## config.mk

```make
export PLATFORM = ihp-sg13g2
export DESIGN_NAME = inst_fetch_unit
export DESIGN_NICKNAME = d
export VERILOG_FILES = /design/src/rtl/inst_fetch_unit.sv
export SDC_FILE = /design/constraint.sdc
export NUM_CORES = 1
export LEC_CHECK = 0
export ABC_AREA = 1
export BUFFER_PORTS_ARGS = -buffer_cell sg13g2_buf_2
export CORE_MARGIN = 22
export CORE_UTILIZATION = 45
export DETAILED_ROUTE_END_ITERATION = 8
export PLACE_DENSITY = 0.72
export SLEW_MARGIN = 20
export SYNTH_ARGS = -nofsm -noshare
export SYNTH_HDL_FRONTEND = slang
export SYNTH_SLANG_ARGS = --single-unit
```

## constraint.sdc

```tcl
create_clock -name clk -period 3.1 [get_ports clk]
set_input_delay 0.465 -clock clk [delete_from_list [all_inputs] [get_ports clk]]
set_output_delay 0.465 -clock clk [all_outputs]
set_load 0.02 [all_outputs]
```

## src/rtl/inst_fetch_unit.sv

```systemverilog
// Instruction fetch stage: credit-limited requests to a variable-latency instruction
// memory, an in-order prefetch queue feeding IF/ID, and stale-response dropping on redirect.
module inst_fetch_unit #(
  parameter logic [31:0] RESET_PC = 32'h0000_0000,
  parameter int unsigned DEPTH    = 4
) (
  input  logic        clk,
  input  logic        rst,
  input  logic        PCWrite,
  input  logic        PCSrc,
  input  logic [31:0] Branch,
  output logic        imem_req,
  output logic [31:0] imem_addr,
  input  logic        imem_gnt,
  input  logic        imem_rvalid,
  input  logic [31:0] imem_rdata,
  output logic [31:0] IFtoID_PC,
  output logic [31:0] IFtoID_inst,
  output logic        IFtoID_valid
);
  localparam int PW = $clog2(DEPTH);
  localparam int CW = PW + 1;
  localparam int DW = CW + 4;

  logic [31:0]   fetch_pc_q, fetch_pc_d;
  logic [CW-1:0] wr_ptr_q, wr_ptr_d, rd_ptr_q, rd_ptr_d, count_q, count_d;
  logic [CW-1:0] tag_wr_q, tag_wr_d, tag_rd_q, tag_rd_d;
  logic [CW-1:0] outstanding_q, outstanding_d;
  logic [DW-1:0] drop_q, drop_d;

  logic [31:0] q_pc4_q  [DEPTH];
  logic [31:0] q_inst_q [DEPTH];
  logic [31:0] tag_q    [DEPTH];

  logic        credit_ok, grant, drop_rsp, accept_rsp, push, pop;
  logic [CW:0] in_use;

  // Credits cover queued entries plus in-flight requests, so an accepted response always fits.
  assign in_use     = {1'b0, count_q} + {1'b0, outstanding_q};
  assign credit_ok  = in_use < (CW + 1)'(DEPTH);
  assign imem_req   = rst & ~PCSrc & credit_ok;
  assign imem_addr  = fetch_pc_q;
  assign grant      = imem_req & imem_gnt;
  assign drop_rsp   = imem_rvalid & (drop_q != '0);
  assign accept_rsp = imem_rvalid & (drop_q == '0) & (outstanding_q != '0);
  assign push       = accept_rsp & ~PCSrc;

  assign IFtoID_valid = (count_q != '0);
  assign pop          = PCWrite & IFtoID_valid & ~PCSrc;
  assign IFtoID_PC    = IFtoID_valid ? q_pc4_q[rd_ptr_q[PW-1:0]]  : 32'h0;
  assign IFtoID_inst  = IFtoID_valid ? q_inst_q[rd_ptr_q[PW-1:0]] : 32'h0;

  always_comb begin
    fetch_pc_d    = fetch_pc_q;
    wr_ptr_d      = wr_ptr_q;
    rd_ptr_d      = rd_ptr_q;
    count_d       = count_q;
    tag_wr_d      = tag_wr_q;
    tag_rd_d      = tag_rd_q;
    outstanding_d = outstanding_q;
    drop_d        = drop_q;
    if (PCSrc) begin
      // Everything still in flight after this edge becomes a response to discard.
      fetch_pc_d    = Branch;
      wr_ptr_d      = '0;
      rd_ptr_d      = '0;
      count_d       = '0;
      tag_wr_d      = '0;
      tag_rd_d      = '0;
      outstanding_d = '0;
      drop_d        = drop_q + DW'(outstanding_q) - DW'(drop_rsp | accept_rsp);
    end else begin
      if (grant) begin
        fetch_pc_d = fetch_pc_q + 32'd4;
        tag_wr_d   = tag_wr_q + CW'(1);
      end
      if (drop_rsp) begin
        drop_d = drop_q - DW'(1);
      end
      if (accept_rsp) begin
        wr_ptr_d = wr_ptr_q + CW'(1);
        tag_rd_d = tag_rd_q + CW'(1);
      end
      if (pop) begin
        rd_ptr_d = rd_ptr_q + CW'(1);
      end
      count_d       = count_q + CW'(accept_rsp) - CW'(pop);
      outstanding_d = outstanding_q + CW'(grant) - CW'(accept_rsp);
    end
  end

  always_ff @(posedge clk) begin
    if (!rst) begin
      fetch_pc_q    <= RESET_PC;
      wr_ptr_q      <= '0;
      rd_ptr_q      <= '0;
      count_q       <= '0;
      tag_wr_q      <= '0;
      tag_rd_q      <= '0;
      outstanding_q <= '0;
      drop_q        <= '0;
    end else begin
      fetch_pc_q    <= fetch_pc_d;
      wr_ptr_q      <= wr_ptr_d;
      rd_ptr_q      <= rd_ptr_d;
      count_q       <= count_d;
      tag_wr_q      <= tag_wr_d;
      tag_rd_q      <= tag_rd_d;
      outstanding_q <= outstanding_d;
      drop_q        <= drop_d;
    end
  end

  // Storage needs no reset: entries are only read while the queue or tag FIFO holds them.
  always_ff @(posedge clk) begin
    if (rst && push) begin
      q_pc4_q[wr_ptr_q[PW-1:0]]  <= tag_q[tag_rd_q[PW-1:0]] + 32'd4;
      q_inst_q[wr_ptr_q[PW-1:0]] <= imem_rdata;
    end
    if (grant) begin
      tag_q[tag_wr_q[PW-1:0]] <= fetch_pc_q;
    end
  end
endmodule

```

# Word level (Yosys, flattened, before mapping)
# Memory sizes are Yosys's and may differ from the RTL's. A register that Yosys moved wholly into a read port is not among the register bits.
# Cells that the tools add are included.
[word_totals]
register_bits = 57
mem_bits_rw = 384
in_bits = 70
out_inout_bits = 98
word_cells = 62
mem_count = 3
[memory_table]
columns = ["memory", "depth", "word_bits", "rd", "rd_clocked_by_memory_dff", "write_ports", "line", "rtl"]
rows = [
  ["q_inst_q", 4, 32, 1, 1, 1, "32", "logic [31:0] q_inst_q [DEPTH];"],
  ["q_pc4_q", 4, 32, 1, 1, 1, "31", "logic [31:0] q_pc4_q [DEPTH];"],
  ["tag_q", 4, 32, 1, 1, 1, "33", "logic [31:0] tag_q [DEPTH];"],
]
[op_classes]
n_addsub = 14
magnitude_cmp = 1
n_mux = 16
bitwise_logic = 12
reduce_logical = 8
[op_table]
columns = ["cell", "count"]
rows = [
  ["2-to-1 mux 32 bit", 4],
  ["adder 32 x 3 -> 32 bit (second input constant)", 2],
  ["2-to-1 mux 7 bit", 2],
  ["adder 3 x 1 -> 3 bit (second input constant)", 4],
  ["2-to-1 mux 2 bit", 6],
  ["AND 1 bit", 9],
  ["adder 7 x 3 -> 7 bit", 1],
  ["logical NOT 7 bit", 1],
  ["nonzero test 7 bit", 1],
  ["subtractor 7 x 1 -> 7 bit", 1],
  ["subtractor 7 x 1 -> 7 bit (second input constant)", 1],
  ["adder 3 x 1 -> 3 bit", 2],
  ["nonzero test 3 bit", 2],
  ["subtractor 3 x 1 -> 3 bit", 2],
  ["adder 3 x 3 -> 4 bit", 1],
  ["less-than comparator 4 x 3 -> 1 bit (second input constant)", 1],
  ["2-to-1 mux 1 bit", 4],
  ["nonzero test 2 bit", 2],
  ["inverter 1 bit", 2],
  ["OR reduction 2 bit", 1],
  ["logical AND 1 bit", 1],
  ["bitwise OR 1 bit", 1],
]

# Longest topological paths before layout
# Gate-level depths: netlist of run 1.
[logic_depth]
ltp_word = 7
ltp_mapped = 27
ltp_nobuf = 24

# Worst setup path before layout of run 1
# Ideal clock, no wire load.
[synth_timing]
kind = "reg-to-reg"
start = "reg with a tool-made name"
end = "mem q_pc4_q[0][29]"
setup_time_ns = 0.117
t_arrival_ns = 2.429
required_time_ns = 2.983
slack_ns = 0.554
path_stages_with_launch = 27
n_path_buf = 7
period_less_slack_ns = 2.546
path_cell_list = "dfrbpq_1 > buf_8 > inv_4 > buf_8 > nand2_1 > nand3_1 > nand2_2 > nor2_2 > nand4_1 > nor3_2 > nand4_1 > buf_2 > nor3_2 > nand4_1 > buf_4 > nor3_2 > nand4_1 > buf_2 > nor3_2 > nand3_1 > buf_4 > nor3_2 > nand2b_1 > buf_2 > nand2_2 > nand3_1 > nand2_1"
[synth_lines]
columns = ["item", "line"]
rows = [
  ["end: declaration", "31"],
]

==> results of run 1 <==
==> flip-flops by register name (all words and copies together) (netlist names), named ones only <==
name,flops
imem_addr,32
wr_ptr_q,2
tag_rd_q,2
tag_q,128
tag_wr_q,2
outstanding_q,3
q_inst_q,128
drop_q,7
rd_ptr_q,2
q_pc4_q,128
count_q,3
==> per-layer routing <==
layer / track usage / part of all wire / vias to the layer above
Metal1: - / - / 9873
Metal2: 0.199 / 0.50 / 8427
Metal3: 0.149 / 0.47 / 368
Metal4: 0.000476 / 0.024 / 5
Metal5: 0 / 0.00076 / -
==> cells by family after synthesis <==
| logic type | synth area share |
|---|---|
| AOI/OAI and AO/OA | 0.169 |
| buffers and inverters | 0.0727 |
| xor gates and xnor gates | 0.0151 |
| DFF | 0.548 |
| and+or+nand+nor | 0.195 |
| other | 0.000184 |
==> timing repair <==
action | 4_1_cts | 5_1_grt
setup endpoints to repair | 15 | 31
resized for setup | 0 | 13
gates cloned | 0 | 0
pin swaps | 1 | 16
setup buffers | 3 | 10
==> cell type report <==
type	count	area, um^2
inverter	225	1240
sequential	441	21600
clock buffer	66	2990
multi-input combinational	1718	15000
tie	441	3200
clock inverter	1	5.44
fill	4807	39500
timing repair buffer	448	3680
==> cells in the final DEF (no fill, tap or decap), types with 10 or more instances in the layout <==
master	instances
a22oi_1	27
inv_1	224
xnor2_1	32
dfrbpq_1	440
nand3_1	140
a21oi_1	246
buf_2	186
nor2b_1	10
buf_16	66
nor3_1	21
nand2b_1	131
o21ai_1	444
nand2_1	512
tiehi	441
nor2_1	88
buf_1	252
nand2_2	17
==> metrics by stage <==
stage               worst slack [ps]  TNS (ps)   util  instance area [um^2]
CTS                             2.24         0  0.545                 47600
detailed placement             -91.3      -339  0.511                 44500
global route                   -42.5      -401  0.547                 47700
global placement                39.6         0  0.511                 44500
floorplan                        554         0      -                 42600
finish                           174         0  0.547                 47700
==> cells in the mapped netlist (2+ instances only) <==
cell,count,share of area
nor3_1,21,0.0048
nor2b_1,10,0.0023
inv_1,223,0.031
nand3b_1,4,0.0013
buf_4,10,0.0037
dfrbpq_1,441,0.55
o21ai_1,444,0.10
a221oi_1,6,0.0022
nor3_2,9,0.0037
xnor2_1,32,0.012
inv_4,2,0.00055
buf_1,176,0.032
xor2_1,9,0.0033
a22oi_1,27,0.0074
nand4_1,8,0.0022
and2_1,2,0.00046
nand2b_1,131,0.030
a21o_1,3,0.00097
buf_8,5,0.0030
nand2_1,515,0.095
nand2_2,14,0.0039
nand3_1,140,0.032
buf_2,10,0.0023
nor2_1,88,0.016
a21oi_1,246,0.057
nor2_2,7,0.0019
==> power by group <==
group / internal [uW] / total (uW) / switching [uW]
Combinational: 280 / 780 / 499
Sequential: 7970 / 8060 / 94.0
Clock: 3090 / 4750 / 1660
==> worst max-delay path, delay by kind of cell (launching register included) <==
kind | cells | cell delay (ps)
simple gates | 17 | 2310
buf+inv | 3 | 260
flops | 1 | 210
==> worst max path at each step <==
stage / to / slack [ps]
5_1_grt: q_pc4_q[2][30] / -40
3_3_place_gp: q_pc4_q[1][29] / 40
6_report: q_pc4_q[1][30] / 170
3_5_place_dp: q_pc4_q[1][29] / -90
2_1_floorplan: q_pc4_q[0][29] / 550
4_1_cts: q_pc4_q[3][31] / 2
==> run metrics, run 1 <==
initial antenna violation count 0; static leakage 2.71 uW; Post-CTS Hold Buffers 0; latest clock arrival within the worst-skew pair 290 ps; Yosys cell types 29; status finished clean; total power 13600 uW; Setup-failing EPs final 0; die area 116000 um^2; f_max 0.342 GHz; final slew viol count 0; CP arrival 3100 ps; drt total wl 77.7 mm; vias post-DR 18700; hpwl dp 60.5 mm; Worst Reg2Reg Path Length in Cells 20; crit start category flop; Max clock buf depth 3; Initial Util 0.452; Die Wd 340 um; H-Tree Level Count 3; area grow syn2layout 20.9%; DRC violations left 0; max-fanout violation count 0; Final Hold Viols 0; reg2reg end q_pc4_q[1][30]; Worst Skew 5.55 ps; WHS Endpoint q_pc4_q[0][25]; #FFs+latches synth 441; antenna viol nets, final 0; nets 3410; Clock Sinks 441; critical path fanouts, max 8; fraction of layout cells with a size suffix above 1 0.0892; # IOs 168; HP Start q_pc4_q[0][25]; CTS tree built; max_slew headroom 0.747; DRT Metal2 WL 39.1 mm; Mapped Cells 2586; Seq/Total Area, Yosys 0.548; Power Dens Cells 285 nW/um^2; Reg2Reg Setup Slack 170 ps; critical-path cell list inv_4 -> buf_4 -> nand2_1 -> nand3_1 -> nand2_2 -> nor2_2 -> nand4_1 -> nor3_2 -> nand4_1 -> nor3_2 -> nand4_1 -> nor3_2 -> nand4_1 -> nor3_2 -> nand3_1 -> buf_1 -> nor3_2 -> nand3_1 -> nand3_1 -> nand2_1; clock-pin slew on the worst setup and hold paths 30 ps; Metal4 routed WL 1.89 mm; CTS root buf buf_16; maxcap violations 0; gr usage total 0.0860; placed cell count 3260; Die Ht 340 um; min cycle time layout 2930 ps; Slew @ Worst Pin 633 ps; CP max stage cell dfrbpq_2; Critical Path End Type flop; Post-synth top flop dfrbpq_1; initial DRC count 945; first-pass GRT wire length 122 mm; YS warnings 1; FP Rows 78; ant diodes 0; drt pass-1 iters 4; Hold Crit Class flop to flop; crit path kind flop to flop; # port buffers 167; crit-path max cell delay 210 ps; Mapped Area 39400 um^2; hold path cells 2; total grt overflow 0; WL/cell 23.3 um; Worst Path Required 3270 ps; worst IR drop on VDD 0.0209 V; GPL Wtd Cong 0.537; vias in the first global route 19000; smallest hold slack 285 ps; pin count of the biggest net entering global routing 9; Final period util 0.944; Well Taps 0; vias per inst 5.59; Metal3 wire length 36.6 mm; fin cells 3340; CTS Buf Count 65; Core Region 87200 um^2; Syn Area/Cell 15.2 um^2; most used cell, CP nor3_2
(Power assumes the default switching activity.)
==> run 2: changes to the inputs <==
==> constraint.sdc (replaced) <==
create_clock -name clk -period 3.1 [get_ports clk]
set_input_delay 0.465 -clock clk [delete_from_list [all_inputs] [get_ports clk]]
set_output_delay 0.465 -clock clk [all_outputs]
set_load 0.1 [all_outputs]
==> run 2 against run 1 <==
Utilization barely moved. Fmax is 0.52% higher. Combinational power up 9.1%.
==> run metrics, run 2 (synthesis gave the netlist of run 1 again) <==
vias in the first global route 18800 (was 19000); placed cell count 3257 (was 3260); DRC violations left 0 (unchanged); Post-CTS Hold Buffers 0 (unchanged); max-fanout violation count 0 (unchanged); total power 13700 uW (was 13600 uW); clock-pin slew on the worst setup and hold paths 20 ps (was 30 ps); Core Region 87200 um^2 (unchanged); max_slew headroom 0.732 (was 0.747); die area 116000 um^2 (unchanged); Initial Util 0.452 (unchanged); Slew @ Worst Pin 671 ps (was 633 ps); Setup-failing EPs final 0 (unchanged); Well Taps 0 (unchanged); nets 3412 (was 3410); latest clock arrival within the worst-skew pair 290 ps (about the same); Die Ht 340 um (unchanged); crit start category flop (unchanged); Worst Skew 8.72 ps (was 5.55 ps); commonest non-fill, non-tap cell in the layout nand2_1 (unchanged); CP arrival 3070 ps (was 3100 ps); maxcap violations 0 (unchanged); first-pass GRT wire length 122 mm (about the same); Clock Sinks 441 (unchanged); CTS Buf Count 65 (unchanged); WL/cell 23.1 um (was 23.3 um); FP Rows 78 (unchanged); most frequent cells in the layout nand2_1 (513), o21ai_1 (444), tiehi (441) (was nand2_1 (512), o21ai_1 (444), tiehi (441)); drt total wl 77.3 mm (was 77.7 mm); worst IR drop on VDD 0.0125 V (was 0.0209 V); initial antenna violation count 0 (unchanged); Die Wd 340 um (unchanged); H-Tree Level Count 3 (unchanged); Final Hold Viols 0 (unchanged); initial DRC count 944 (was 945); Critical Path End Type flop (unchanged); Worst Path Required 3260 ps (was 3270 ps); CTS tree built (unchanged); vias post-DR 18500 (was 18700); fin cells 3342 (was 3340); Power Dens Cells 286 nW/um^2 (was 285 nW/um^2); vias per inst 5.52 (was 5.59); drt pass-1 iters 5 (was 4); GPL Wtd Cong 0.541 (was 0.537); f_max 0.344 GHz (was 0.342 GHz); ant diodes 0 (unchanged); total grt overflow 0 (unchanged); hpwl dp 60.2 mm (was 60.5 mm); Final period util 0.939 (was 0.944); Hold Crit Class flop to flop (unchanged); CTS root buf buf_16 (unchanged); # port buffers 167 (unchanged); static leakage 2.70 uW (was 2.71 uW); Max clock buf depth 3 (unchanged); min cycle time layout 2910 ps (was 2930 ps); status finished clean (unchanged); antenna viol nets, final 0 (unchanged); area grow syn2layout 21.0% (was 20.9%); fraction of layout cells with a size suffix above 1 0.0922 (was 0.0892); crit path kind flop to flop (unchanged); pin count of the biggest net entering global routing 9 (unchanged); # IOs 168 (unchanged); critical path fanouts, max 5 (was 8); gr usage total 0.0856 (was 0.0860); Layout fillers 4862 (was 4807); final slew viol count 0 (unchanged)
run 2: cell types whose count changed in the layout (fill, tap and decap cells not counted), sizes merged:
cell / change
buf: +2
run 2: worst max-delay path, cell delays in order (launching register included):
cell      delay [ps]
dfrbpq_2         210
inv_2             80
nor2_2            90
nand2_2           70
nor2_2            80
nand2_2           90
nor2_2            80
nand2_2           90
nor2_2            80
nand2_2           90
nor2_2            80
nand2_2           90
nor3_2           160
nand2_2          100
nor2_2            80
nand2_2           90
nor3_2           130
nand4_1          180
buf_2            130
nor3_2           130
nand3_1          210
nor3_2           170
inv_1             70
nand2_1           40
nand3_1           90
a21oi_1           80
run 2: what timing repair did:
action                                  4_1_cts  5_1_grt
gates resized for setup                       0       17
pin swaps                                     1       17
endpoints found under the setup margin        4       31
setup buffers                                 3       15
run 2: layout make-up:
cell class	instances	area (um^2)	share of cell area
clock buffer	66	2990	0.0627
clock inverter	1	5.44	0.000114
inverter	225	1240	0.0259
multi-input combinational	1718	15000	0.314
sequential	441	21600	0.453
tie	441	3200	0.0671
timing repair buffer	450	3690	0.0774
run 2: metrics by stage:
stage	setup slack, ps	setup TNS, ps	hold WS [ps]	util	area [um^2]
2_1_floorplan	210	0	266	-	42600
3_5_place_dp	-20.7	-62.5	279	0.511	44500
5_1_grt	-28.7	-50.7	298	0.547	47700
4_1_cts	82.4	0	287	0.545	47500
6_report	189	0	285	0.547	47700
3_3_place_gp	97.4	0	275	0.511	44500
run 2: path summary, 6_finish.rpt:
kind | start | end | slack, ps | cells after the start
worst min-delay path | q_inst_q[0][10] | q_inst_q[0][10] | 280 | 2
worst max register to register | imem_addr[4] | imem_addr[30] | 190 | 25
worst min register to register | q_inst_q[0][10] | q_inst_q[0][10] | 280 | 2
worst max-delay path | imem_addr[4] | imem_addr[30] | 190 | 25
run 2: report_power, final:
group	internal (uW)	switching, uW	total (uW)
Sequential	7970	94.8	8060
Clock	3090	1660	4750
Combinational	281	569	851
run 2: per-layer routing:
layer / up-vias / GRT usage / wire length (um)
Metal4: 0 / 0.000549 / 2040
Metal3: 356 / 0.145 / 36100
Metal2: 8211 / 0.202 / 39200
Metal5: - / 0 / 0
Metal1: 9893 / - / -
==> run 3: changes to the inputs <==
--- a/config.mk
+++ b/config.mk
@@ -8,9 +8,10 @@
 export ABC_AREA = 1
 export BUFFER_PORTS_ARGS = -buffer_cell sg13g2_buf_2
 export CORE_MARGIN = 22
-export CORE_UTILIZATION = 45
+export CORE_UTILIZATION = 53
+export CTS_BUF_LIST = sg13g2_buf_8
 export DETAILED_ROUTE_END_ITERATION = 8
-export PLACE_DENSITY = 0.72
+export PLACE_DENSITY = 0.82
 export SLEW_MARGIN = 20
 export SYNTH_ARGS = -nofsm -noshare
 export SYNTH_HDL_FRONTEND = slang
==> run 3 against run 2 <==
Die area is 13% lower. Setup slack worse by 53 ps. Worst hold slack better by 1.9 ps.
==> run metrics, run 3 (synthesis gave the netlist of run 1 again) <==
clock-pin slew on the worst setup and hold paths 30 ps (was 20 ps); pin count of the biggest net entering global routing 9 (unchanged); gr usage total 0.0977 (was 0.0856); critical path fanouts, max 8 (was 5); GPL Wtd Cong 0.531 (was 0.541); drt pass-1 iters 6 (was 5); Area after DPL 44500 um^2 (about the same); Initial Util 0.539 (was 0.452); f_max 0.337 GHz (was 0.344 GHz); Slew @ Worst Pin 533 ps (was 671 ps); Well Taps 0 (unchanged); P_sw 2050 uW (was 2320 uW); worst IR drop on VDD 0.00618 V (was 0.0125 V); fraction of layout cells with a size suffix above 1 0.0903 (was 0.0922); area of the multi-input gates 15000 um^2 (about the same); DP Worst Slack -21.8 ps (was -20.7 ps); maxcap violations 0 (unchanged); max-fanout violation count 0 (unchanged); initial DRC count 990 (was 944); DRC violations left 0 (unchanged); WL/cell 22.9 um (was 23.1 um); Hold Crit Class flop to flop (unchanged); Final period util 0.956 (was 0.939); crit start category flop (unchanged); drt total wl 76.2 mm (was 77.3 mm); Final Hold Viols 0 (unchanged); static leakage 1.90 uW (was 2.70 uW); total power 11800 uW (was 13700 uW); Worst Path Required 3300 ps (was 3260 ps); commonest non-fill, non-tap cell in the layout nand2_1 (unchanged); area grow syn2layout 17.2% (was 21.0%); CP arrival 3160 ps (was 3070 ps); Sw Ratio 0.173 (was 0.170); Clock Sinks 441 (unchanged); Die Ht 317 um (was 340 um); Layout fillers 3742 (was 4862); RSZ-0062 raised after global routing true; post-route cell area 46200 um^2 (was 47700 um^2); nets 3403 (was 3412); ant diodes 0 (unchanged); final setup TNS 0 ps (unchanged); final slew viol count 0 (unchanged); H-Tree Level Count 3 (unchanged); hpwl dp 59.9 mm (was 60.2 mm); Reg area 21600 um^2 (about the same); Setup-failing EPs final 0 (unchanged); die area 100000 um^2 (was 116000 um^2); Comb power frac 0.072 (was 0.062); first-pass GRT wire length 120 mm (was 122 mm); fin util 0.632 (was 0.547); antenna viol nets, final 0 (unchanged); P_int 9780 uW (was 11300 uW); vias post-DR 18700 (was 18500); Worst Skew 16.0 ps (was 8.72 ps); initial antenna violation count 0 (unchanged); Critical Path End Type flop (unchanged); crit path kind flop to flop (unchanged); CTS tree built (unchanged); latest clock arrival within the worst-skew pair 330 ps (was 290 ps); Setup WS post-layout 136 ps (was 189 ps); status finished clean (unchanged); FP Rows 71 (was 78); total grt overflow 0 (unchanged); # port buffers 167 (unchanged); Reg power frac 0.680 (was 0.590); vias per inst 5.61 (was 5.52); most frequent cells in the layout nand2_1 (513), o21ai_1 (444), tiehi (441) (unchanged); Die Wd 317 um (was 340 um); Power Dens Cells 256 nW/um^2 (was 286 nW/um^2); CTS root buf buf_8 (was buf_16); Max clock buf depth 3 (unchanged); vias in the first global route 19000 (was 18800); Core Region 73200 um^2 (was 87200 um^2); max_slew headroom 0.787 (was 0.732); min cycle time layout 2960 ps (was 2910 ps); # IOs 168 (unchanged); CTS Buf Count 65 (unchanged); clock share of power 0.248 (was 0.348)
==> run 3: cell types whose count changed in the layout (fill, tap and decap cells not counted), moves of 2 or more <==
cell / before / now
buf_4: 7 / 11
nor2_2: 9 / 7
buf_1: 251 / 244
buf_16: 66 / 0
dfrbpq_2: 4 / 1
buf_8: 2 / 67
dfrbpq_1: 437 / 440
nor2_1: 86 / 88
buf_2: 190 / 184
==> run 3: metal layers <==
| metal | share of wire | GRT usage | wire, um | vias to the layer above |
|---|---|---|---|---|
| Metal1 | - | - | - | 9870 |
| Metal2 | 0.51 | 0.232 | 38800 | 8406 |
| Metal3 | 0.46 | 0.164 | 35100 | 431 |
| Metal4 | 0.031 | 0.000814 | 2380 | 0 |
| Metal5 | 0 | 0 | 0 | - |
==> run 3: cell type report <==
class / count / area share
clock buffer: 65 / 0.0332
clock inverter: 2 / 0.000510
inverter: 225 / 0.0268
multi-input combinational: 1718 / 0.324
sequential: 441 / 0.467
tie: 441 / 0.0693
timing repair buffer: 441 / 0.0789
==> run 3: worst max-delay path, stage by stage (launching register included) <==
cell      delay (ps)
dfrbpq_2         220
inv_4             50
buf_2            120
nand2_1           60
nand3_1           50
nand2_2           70
nor2_2            90
nand4_1          170
nor3_2           170
nand4_1          130
buf_2            110
nor3_2           110
nand4_1          200
nor3_2           150
nand4_1          180
nor3_2           160
nand3_1          110
buf_4            100
nor3_2           190
buf_1            130
nand2_2           60
nand2_2           60
nand3_1           90
nand2_1           40
==> run 3: worst paths after layout <==
kind         cells after the start  slack (ps)      startpoint             end
min reg2reg                      2         290  q_pc4_q[0][24]  q_pc4_q[0][24]
min                              2         290  q_pc4_q[0][24]  q_pc4_q[0][24]
max                             23         140            flop  q_pc4_q[3][30]
max reg2reg                     23         140            flop  q_pc4_q[3][30]
==> run 3: timing repair <==
action / CTS / global route
hold buffers: 0 / 0
endpoints found under the setup margin: 8 / 28
pin swaps: 1 / 11
setup buffers: 1 / 13
resized for setup: 0 / 10
==> run 3: through the flow <==
stage | std cells | hold slack, ps
after floorplan | 3026 | 266
after global placement | 3252 | 275
after detailed placement | 3252 | 280
after CTS | 3320 | 283
after global routing | 3333 | 296
final | 3333 | 287
==> run 3: power by group through the flow <==
stage,registers (uW),logic (uW),clock network [uW]
after floorplan,8150,592,0
after global placement,8120,784,0
after detailed placement,8130,829,0
after CTS,8050,834,2960
after global routing,8060,945,3160
final,8050,852,2930
